File: src/rtl/music_sequencer.sv
// music_sequencer: plays a song from a 32-entry writable RAM, feeding length/pitch to the note timer.
// Latency: start -> first valid length 3 cycles; note_change -> next valid length 3 cycles.
// Backpressure: none; the timer paces playback through note_change, and stop aborts at once.
//
// Ports:
//   clk, rst          clock; asynchronous active-high reset
//   start/stop        begin playback from address 0 (IDLE only) / abort in any state
//   loop_en           restart at address 0 instead of finishing when the song ends
//   wr_en/addr/data   song RAM write port, entry = {length[3:0], pitch}
//   note_change       timer pulse: the current note has expired
//   length, pitch     current note to the timer and tone generator (0 between notes)
//   playing, done     playback active / one-cycle end-of-song pulse (non-looping end only)
//   cur_addr          address of the current song entry
module music_sequencer #(
   parameter int ADDR_W  = 5,
   parameter int PITCH_W = 6
) (
   input  logic                  clk,
   input  logic                  rst,
   input  logic                  start,
   input  logic                  stop,
   input  logic                  loop_en,
   input  logic                  wr_en,
   input  logic [ADDR_W-1:0]     wr_addr,
   input  logic [4+PITCH_W-1:0]  wr_data,
   input  logic                  note_change,
   output logic [3:0]            length,
   output logic [PITCH_W-1:0]    pitch,
   output logic                  playing,
   output logic                  done,
   output logic [ADDR_W-1:0]     cur_addr
);

   localparam int DEPTH  = 1 << ADDR_W;
   localparam int WORD_W = 4 + PITCH_W;

   typedef enum logic [1:0] {
      S_IDLE  = 2'd0,
      S_FETCH = 2'd1,
      S_CHECK = 2'd2,
      S_PLAY  = 2'd3
   } state_t;

   state_t              state_q, state_d;
   logic [ADDR_W-1:0]   cur_addr_q, cur_addr_d;
   logic [3:0]          length_q, length_d;
   logic [PITCH_W-1:0]  pitch_q, pitch_d;
   logic                done_d;

   logic [WORD_W-1:0]   mem [DEPTH];
   logic [WORD_W-1:0]   rd_q;
   logic [3:0]          rd_len;
   logic [PITCH_W-1:0]  rd_pitch;
   logic                rd_valid;
   logic                last_addr;

   // Song RAM: not reset, so contents survive a mid-song reset. The read and
   // write in one cycle to the same address return the old word.
   always_ff @(posedge clk) begin
      if (wr_en) begin
         mem[wr_addr] <= wr_data;
      end
      if (state_q == S_FETCH) begin
         rd_q <= mem[cur_addr_q];
      end
   end

   assign rd_len    = rd_q[WORD_W-1 -: 4];
   assign rd_pitch  = rd_q[PITCH_W-1:0];
   // Codes 1..7 are notes; 0 and 8..15 all mark the end of the song.
   assign rd_valid  = (rd_len != 4'd0) && !rd_len[3];
   assign last_addr = &cur_addr_q;

   always_ff @(posedge clk or posedge rst) begin
      if (rst) begin
         state_q    <= S_IDLE;
         cur_addr_q <= '0;
         length_q   <= 4'd0;
         pitch_q    <= '0;
      end else begin
         state_q    <= state_d;
         cur_addr_q <= cur_addr_d;
         length_q   <= length_d;
         pitch_q    <= pitch_d;
      end
   end

   always_comb begin
      state_d    = state_q;
      cur_addr_d = cur_addr_q;
      length_d   = length_q;
      pitch_d    = pitch_q;
      done_d     = 1'b0;

      if (stop) begin
         // Abort beats start and note_change; the address is kept for inspection.
         state_d  = S_IDLE;
         length_d = 4'd0;
         pitch_d  = '0;
      end else begin
         case (state_q)
            S_IDLE: begin
               length_d = 4'd0;
               pitch_d  = '0;
               if (start) begin
                  cur_addr_d = '0;
                  state_d    = S_FETCH;
               end
            end
            S_FETCH: begin
               length_d = 4'd0;
               pitch_d  = '0;
               state_d  = S_CHECK;
            end
            S_CHECK: begin
               if (rd_valid) begin
                  length_d = rd_len;
                  pitch_d  = rd_pitch;
                  state_d  = S_PLAY;
               end else if (loop_en && (cur_addr_q != '0)) begin
                  cur_addr_d = '0;
                  state_d    = S_FETCH;
               end else begin
                  // Ending at address 0 means an empty song: looping would spin forever.
                  done_d  = 1'b1;
                  state_d = S_IDLE;
               end
            end
            S_PLAY: begin
               if (note_change) begin
                  // Clearing length here produces the two-cycle gap in FETCH/CHECK.
                  length_d = 4'd0;
                  pitch_d  = '0;
                  if (!last_addr) begin
                     cur_addr_d = cur_addr_q + {{(ADDR_W-1){1'b0}}, 1'b1};
                     state_d    = S_FETCH;
                  end else if (loop_en) begin
                     cur_addr_d = '0;
                     state_d    = S_FETCH;
                  end else begin
                     done_d  = 1'b1;
                     state_d = S_IDLE;
                  end
               end
            end
            default: begin
               state_d = S_IDLE;
            end
         endcase
      end
   end

   assign length   = length_q;
   assign pitch    = pitch_q;
   assign playing  = (state_q != S_IDLE);
   assign done     = done_d;
   assign cur_addr = cur_addr_q;

endmodule

File: config.mk
export PLATFORM = ihp-sg13g2
export DESIGN_NAME = music_sequencer
export DESIGN_NICKNAME = d
export VERILOG_FILES = /design/src/rtl/music_sequencer.sv
export SDC_FILE = /design/constraint.sdc
export NUM_CORES = 1
export LEC_CHECK = 0
export ABC_AREA = 1
export BUFFER_PORTS_ARGS = -buffer_cell sg13g2_buf_2
export CAP_MARGIN = 15
export CORE_MARGIN = 35
export CORE_UTILIZATION = 55
export DETAILED_ROUTE_END_ITERATION = 10
export PLACE_DENSITY = 0.82
export SKIP_CTS_REPAIR_TIMING = 1
export SYNTH_ARGS = -nofsm -noshare
export SYNTH_HDL_FRONTEND = slang
export SYNTH_SLANG_ARGS = --single-unit
File: constraint.sdc
create_clock -name clk -period 1.1 [get_ports clk]
set_input_delay 0.275 -clock clk [delete_from_list [all_inputs] [get_ports clk]]
set_output_delay 0.275 -clock clk [all_outputs]
set_load 0.02 [all_outputs]
# After elaboration in Yosys (flattened, before gate mapping)
# Memories as Yosys holds them, arrays and structs flattened. A register that Yosys moved wholly into a read port is not among the register bits.
# Cells that the tools add are included.
totals:
  ff_bits: 17
  ram_bits: 320
  mem_count: 1
memory_table:
  columns: ["name", "depth", "width", "read_ports", "rd_ports_with_merged_regs", "write_ports", "line", "text"]
  rows:
  - ["mem", 32, 10, 1, 1, 1, "50", "logic [WORD_W-1:0] mem [DEPTH];"]
classes:
  n_reduce_logical: 13
  add_sub_neg: 1
  eq_ne: 11
  bitwise_logic: 1
  n_mux: 32
ops:
  columns: ["cell", "n"]
  rows:
  - ["$mux 5", 6]
  - ["$mux 6", 3]
  - ["$pmux 6 s3", 1]
  - ["$pmux 5 s3", 1]
  - ["$mux 4", 3]
  - ["$ne 3x3->1 const B", 4]
  - ["$pmux 4 s3", 1]
  - ["$mux 1", 11]
  - ["$mux 2", 4]
  - ["$ne 2x2->1 const B", 4]
  - ["$pmux 2 s4", 1]
  - ["$reduce_and 7->1", 1]
  - ["$add 5x1->5 const B", 1]
  - ["$reduce_and 5->1", 1]
  - ["$reduce_bool 5->1", 1]
  - ["$eq 2x2->1 const B", 2]
  - ["$reduce_and 2->1", 2]
  - ["$reduce_bool 4->1", 1]
  - ["$reduce_bool 3->1", 1]
  - ["$eq 2x1->1 const B", 1]
  - ["$logic_and 1x1->1", 2]
  - ["$logic_not 2->1", 1]
  - ["$pmux 1 s2", 1]
  - ["$reduce_bool 2->1", 1]
  - ["other kinds (3)", 3]

# Logic depth before layout (Yosys ltp)
# Gate-level depths: netlist of run 1.
depth:
  ltp_word: 6
  mapped_depth: 13
  depth_no_buf: 11

# Worst setup path before layout of run 1
# Ideal clock, no wire load.
synth_path:
  kind: "reg-to-output"
  startpoint: "register cur_addr_q[0] (netlist: cur_addr[0])"
  endpoint: "output port done"
  required_ps: 825
  stages_incl_launch_ff: 9
  path_slack_ps: -186
  t_arrival_ps: 1011
  cell_sequence: "dfrbpq_1 buf_16 nand2_2 inv_4 nand2_2 nor2_2 nand4_1 nand2b_1 a21oi_1"
synth_between:
  elab_chain_cells: 6
  word_cells_on_any_way: 9
  classes_between: "mux (6); reduce/logical (3)"
synth_lines:
  columns: ["item", "line", "text"]
  rows:
  - ["start, declared", "45", "logic [ADDR_W-1:0] cur_addr_q, cur_addr_d;"]
  - ["start signal, assigned", "82", "cur_addr_q <= cur_addr_d;"]
  - ["$reduce_bool 5->1", "120", "end else if (loop_en && (cur_addr_q != '0)) begin"]
  - ["$logic_and 1x1->1", "120", null]
  - ["$mux 1", "120", null]
  - ["$mux 1", "116", "if (rd_valid) begin"]
  - ["$pmux 1 s2 *", "101", "case (state_q)"]
  - ["$mux 1 *", "95", "if (stop) begin"]
  - ["end, declared", "30", "output logic done,"]
# Mark *: on every way between the ends. The rest lies on a longest branch, timed or not.

==> results.sh, run 1 <==
export IMPL_outcome="complete, but fails checks"
export IMPL_drtPass1Iterations=5
export IMPL_ys_types=27
export IMPL_die_w_microns=301
export IMPL_gp_congestion=0.515
export IMPL_grt_ovfl_total=0
export IMPL_synth_top_area_share_pct=58.0
export IMPL_tightest_slew_ns=0.309
export IMPL_wl_metal2_mm=36.1
export IMPL_drv_fanout=0
export IMPL_p_leak_nw=1200
export IMPL_ctsRootBufferMaster="buf_8"
export IMPL_cts_sink_count=347
export IMPL_worst_slack_ns=-0.555
export IMPL_ys_warn_count=1
export IMPL_die_area_sq_um=90600
export IMPL_grt_max_degree=9
export IMPL_rows=60
export IMPL_dp_slack_ns=-0.501
export IMPL_slowest_delay_ns=0.24
export IMPL_vias=15200
export IMPL_area_delta_synth_final_pct=31.6
export IMPL_clock_skew_ns=0.00848
export IMPL_cts_made_buffers=53
export IMPL_final_common_cell="nand2_1"
export IMPL_max_freq_ghz=0.604
export IMPL_wirelength_mm=72.0
export IMPL_ys_top_cells_by_area="dfrbpq_1 58%, nand2_1 14%, o21ai_1 11%, nand3_1 3.1%, a22oi_1 2.1%"
export IMPL_start_util_pct=56.0
export IMPL_path_cells="buf_8, buf_1, buf_2, buf_1, nor2_2, buf_8, buf_8, buf_16, buf_16, a21oi_2, nand3_1, nand3_1, nand3_1, nand2_1, nand2_1"
export IMPL_antenna_found_initial=0
export IMPL_drv_slew=0
export IMPL_avgSynthCellArea_sq_um=16.3
export IMPL_finalHoldViolCount=0
export IMPL_drc=0
export IMPL_criticalPathCategory="reg2reg"
export IMPL_r2r_slack_ns=-0.56
export IMPL_place_inst=2366
export IMPL_final_nets=2485
export IMPL_h_tree_depth=3
export IMPL_metal3_length_mm=29.9
export IMPL_arrival_ns=1.86
export IMPL_startpoint_type="register"
export IMPL_min_path_type="in2reg"
export IMPL_synthesis_instances=1799
export IMPL_fin_cells=2466
export IMPL_cp_num_buf_inv=8
export IMPL_grt_pass1_wl_mm=105
export IMPL_crit_required_ns=1.30
export IMPL_antenna_left=0
export IMPL_worstPathMaxFanout=8
export IMPL_cp_end_kind="register"
export IMPL_yosys_area_top_type="dfrbpq_1"
export IMPL_violations="setup timing"
export IMPL_clk_pin_slew_ns=0.03
export IMPL_clk_latency_ns=0.32
export IMPL_finalCriticalPeriod_ns=1.66
export IMPL_synth_seq_area_share_pct=58.0
export IMPL_finalCritPeriodShare_pct=150
export IMPL_core_area_sq_um=52400
export IMPL_grt_usage_pct=9.83
export IMPL_grt_pass1_vias=14600
export IMPL_ioPinCount=39
export IMPL_mostFrequentLayoutCells="530 x nand2_1, 340 x o21ai_1, 340 x dfrbpq_1, 330 x tiehi, 145 x buf_1"
export IMPL_wl_metal4_mm=5.90
export IMPL_drv_cap=0
export IMPL_drive_above_1_share_pct=16.9
export IMPL_cts_buffer_depth=3
export IMPL_rsz0062_at_grt="true"
export IMPL_tap_cell_count=0
export IMPL_ys_seq_elements=347
export IMPL_critical_path_top_delay_family="buffers and inverters"
export IMPL_antenna_cells_inserted=0
export IMPL_dp_hpwl_mm=52.5
export IMPL_die_h_microns=301
export IMPL_viasPerCell=6.15
export IMPL_syn_cell_area_sq_um=29300
export IMPL_port_buffers=38
export IMPL_relSlewSlack_pct=87.7
export IMPL_cts_tree="done"
export IMPL_initialDrtViolationCount=1258
export IMPL_irDropWorstVdd_v=0.0217
export IMPL_crit_path_top_delay_cell="nand3_1"
export IMPL_powerDensity_nw_per_um2=957
export IMPL_setup_viol=27
export IMPL_drt_wirelength_per_cell_microns=29.2
layout make-up:
class | instances | area (sq um)
flip-flops and latches | 347 | 17000
fillers | 2112 | 13800
multi-input cells | 1261 | 10800
repair buffers | 427 | 5720
clock buffers | 58 | 2430
tie cells | 330 | 2400
inverters | 43 | 265
per-stage QoR:
stage	cell area [sq um]	hold WS (ns)	TNS (ns)	utilization [%]	total power, mW
after floorplan	31700	0.266	-0.0883	-	23.5
after global placement	35000	0.270	-12.15	66.8	25.1
after detailed placement	35000	0.276	-25.56	66.8	25.4
after CTS	37400	0.111	-5.55	71.4	36.0
after global routing	38600	0.111	-9.10	73.7	37.9
final	38600	0.140	-6.75	73.7	36.9
synthesized netlist by cell type:
cell type,n
nand2b_1,6
buf_1,74
buf_4,11
buf_16,1
nand4_1,15
nand2_2,7
xnor2_1,2
nor2_1,22
a21o_1,1
inv_1,37
nor3_2,4
nor2_2,5
nand2b_2,1
o21ai_1,340
buf_8,13
and2_1,1
tiehi,1
nor3_1,19
a22oi_1,57
buf_2,48
a21oi_1,65
inv_4,2
inv_2,4
nor2b_1,57
nand3_1,101
nand2_1,558
dfrbpq_1,347
routing by layer:
| metal | track usage, % | vias up | share of wire [%] |
|---|---|---|---|
| Metal2 | 24.7 | 7019 | 50 |
| Metal1 | - | 7321 | - |
| Metal4 | 0.348 | 15 | 8.2 |
| Metal3 | 15.2 | 803 | 41 |
| Metal5 | 0 | - | 0.12 |
path summary, 6_finish.rpt:
path                            cells past startpoint   startpoint          to
worst max-delay path                               15  cur_addr[1]     rd_q[0]
worst min-delay path                                2         stop  state_q[0]
worst max register to register                     15  cur_addr[1]     rd_q[0]
worst min register to register                      1    length[3]   length[3]
min in group asynchronous                           2          rst    pitch[5]
max in group asynchronous                           3          rst   length[3]
worst register-to-register path, stage delays in order (launching register included):
cell      delay (ns)
dfrbpq_2        0.20
buf_8           0.08
buf_1           0.09
buf_2           0.09
buf_1           0.07
nor2_2          0.04
buf_8           0.09
buf_8           0.08
buf_16          0.08
buf_16          0.07
a21oi_2         0.07
nand3_1         0.10
nand3_1         0.10
nand3_1         0.24
nand2_1         0.07
nand2_1         0.05
state kept, by name, summed over array words and instances, names as in the netlist:
| name | flops |
|---|---|
| cur_addr | 5 |
| length | 4 |
| mem | 320 |
| pitch | 6 |
| rd_q | 10 |
| state_q | 2 |
logic make-up after synthesis:
family | count (synthesis) | share of synthesized area [%]
xor gates and xnor gates | 2 | 0.0990
buffers and inverters | 190 | 5.92
other | 1 | 0.0247
DFF | 347 | 58.0
AOI/OAI and AO/OA | 463 | 14.7
and+or+nand+nor | 796 | 21.3
where the power goes:
part,internal [mW],switching [mW],total (mW)
clock network,7.04,3.70,10.7
logic,2.28,2.72,4.99
registers,20.2,1.00,21.2
Power figures use the tool's default switching activity.
==> inputs of run 2 (changes only) <==
Settings changed: BUFFER_PORTS_ARGS -buffer_cell sg13g2_buf_2 to -buffer_cell sg13g2_buf_4, CORE_UTILIZATION 55 to 56, CTS_BUF_LIST set to sg13g2_buf_2 sg13g2_buf_4 sg13g2_buf_8, PLACE_DENSITY 0.82 to 0.83.
==> run 2 against run 1 <==
  * Worst hold slack improved by 0.048 ns
  * Final cell count rose by 0.41%
  * Power fell by 10%
  * The run still ends with setup timing unresolved
  * Register-to-register slack improved by 0.12 ns
  * Critical path type is now reg2out
  * Design area fell by 3.2%
  * Critical endpoint is now done
  * Clock skew fell by 0.0018 ns
  * Clock power fell by 34%
  * Core utilization fell by 0.36 points
  * Setup slack improved by 0.10 ns
  * Flip-flop and latch count did not move
==> results.sh, run 2 (synthesis results as in run 1) <==
export IMPL_outcome="complete, but fails checks"
export IMPL_violations="setup timing"
export IMPL_final_nets=2495
export IMPL_internal_power_mw=26.2
export IMPL_wl_metal4_mm=6.49
export IMPL_min_path_type="in2reg"
export IMPL_die_w_microns=299
export IMPL_wl_metal2_mm=35.0
export IMPL_cts_sink_count=347
export IMPL_min_from="stop"
export IMPL_gp_congestion=0.553
export IMPL_cts_made_buffers=53
export IMPL_critical_path_top_delay_family="simple AND/OR/NAND/NOR gates"
export IMPL_crit_path_top_delay_cell="dfrbpq_2"
export IMPL_finalHoldViolCount=0
export IMPL_drv_cap=0
export IMPL_grt_ovfl_total=0
export IMPL_place_inst=2386
export IMPL_ff_latch_area_sq_um=17000
export IMPL_die_h_microns=299
export IMPL_start_util_pct=57.6
export IMPL_setup_viol=18
export IMPL_antenna_cells_inserted=0
export IMPL_total_power_mw=33.1
export IMPL_crit_start="cur_addr[1]"
export IMPL_largest_register="mem"
export IMPL_area_delta_synth_final_pct=27.4
export IMPL_rsz0062_at_grt="true"
export IMPL_worstPathMaxFanout=5
export IMPL_cts_buffer_depth=3
export IMPL_power_frac_comb_pct=14.8
export IMPL_finalCritPeriodShare_pct=141
export IMPL_tap_cell_count=0
export IMPL_drv_fanout=0
export IMPL_swShare_pct=20.8
export IMPL_drive_above_1_share_pct=16.2
export IMPL_crit_required_ns=0.82
export IMPL_fin_setup_tns_ns=-4.94
export IMPL_irDropWorstVdd_v=0.0277
export IMPL_clk_pin_slew_ns=0.03
export IMPL_dp_hpwl_mm=54.1
export IMPL_ctsRootBufferMaster="buf_8"
export IMPL_grt_pass1_wl_mm=105
export IMPL_fin_util_pct=73.4
export IMPL_die_area_sq_um=89300
export IMPL_cpMostUsedCell="nand2_2"
export IMPL_drv_slew=0
export IMPL_multiInputGateArea_sq_um=10700
export IMPL_top_layer_used="Metal5"
export IMPL_fillers=2152
export IMPL_p_sw_mw=6.89
export IMPL_viasPerCell=6.16
export IMPL_antenna_left=0
export IMPL_antenna_found_initial=0
export IMPL_dp_slack_ns=-0.329
export IMPL_grt_usage_pct=10.0
export IMPL_p_leak_nw=1130
export IMPL_clk_latency_ns=0.30
export IMPL_arrival_ns=1.28
export IMPL_powerDensity_nw_per_um2=886
export IMPL_mostFrequentLayoutCells="541 x nand2_1, 340 x o21ai_1, 340 x dfrbpq_1, 330 x tiehi, 162 x buf_1"
export IMPL_fin_area_sq_um=37400
export IMPL_port_buffers=38
export IMPL_relSlewSlack_pct=84.1
export IMPL_ioPinCount=39
export IMPL_h_tree_depth=3
export IMPL_initialDrtViolationCount=1182
export IMPL_wirelength_mm=72.1
export IMPL_drt_wirelength_per_cell_microns=29.1
export IMPL_final_common_cell="nand2_1"
export IMPL_grt_max_degree=9
export IMPL_startpoint_type="register"
export IMPL_worst_slack_ns=-0.454
export IMPL_seq_power_share_pct=64.1
export IMPL_vias=15200
export IMPL_grt_pass1_vias=14600
export IMPL_cp_end_kind="output port"
export IMPL_cts_tree="done"
export IMPL_clock_skew_ns=0.00663
export IMPL_max_freq_ghz=0.643
export IMPL_cp_num_buf_inv=2
export IMPL_largest_reg_flops=320
export IMPL_fin_cells=2476
export IMPL_rows=59
export IMPL_finalCriticalPeriod_ns=1.55
export IMPL_core_area_sq_um=51000
export IMPL_clockPowerShare_pct=21.2
export IMPL_drc=0
export IMPL_drtPass1Iterations=5
export IMPL_hold_slack_ns=0.188
export IMPL_criticalPathCategory="reg2out"
export IMPL_path_cells="nand2_2, inv_4, nand2_2, nor2_2, nand4_1, nand2b_1, a21oi_2, buf_8"
export IMPL_metal3_length_mm=30.4
export IMPL_crit_reg2reg_launch="cur_addr[0]"
export IMPL_slowest_delay_ns=0.22
export IMPL_place_area_sq_um=35200
export IMPL_tightest_slew_ns=0.399
run 2: cell count changes in the layout (fill, tap and decap cells not counted), moves of 4 or more:
cell and delta:
buf_16 -60, buf_8 +52, buf_2 -30, buf_4 +30, buf_1 +17, nand2_1 +11
nand2_2 -11, inv_4 +4
run 2: power by group through the flow:
stage / combinational (mW) / clock [mW] / sequential, mW
floorplan: 2.67 / 0 / 20.9
global placement: 3.97 / 0 / 21.3
detailed placement: 4.20 / 0 / 21.3
CTS: 4.25 / 6.98 / 21.2
global route: 5.30 / 7.40 / 21.4
finish: 4.89 / 7.01 / 21.2
run 2: worst paths after layout:
| check | end | slack, ns | depth (start not counted) |
|---|---|---|---|
| min | state_q[0] | 0.19 | 2 |
| min reg2reg | pitch[4] | 0.29 | 2 |
| max reg2reg | rd_q[4] | -0.44 | 13 |
| max in group asynchronous | length[3] | 0.58 | 3 |
| max | done | -0.45 | 8 |
| min in group asynchronous | pitch[5] | 0.24 | 2 |
run 2: metal layers:
layer   global-route usage (%)  vias up
Metal3                    15.7      864
Metal4                   0.867       16
Metal2                    24.5     7029
Metal1                       -     7331
Metal5                       0        -
run 2: layout make-up:
| cell class | instances | share of cell area [%] |
|---|---|---|
| tie | 330 | 6.41 |
| inverter | 43 | 0.709 |
| timing repair buffer | 437 | 15.0 |
| multi-input combinational | 1261 | 28.7 |
| clock inverter | 1 | 0.0291 |
| clock buffer | 57 | 3.60 |
| sequential | 347 | 45.5 |
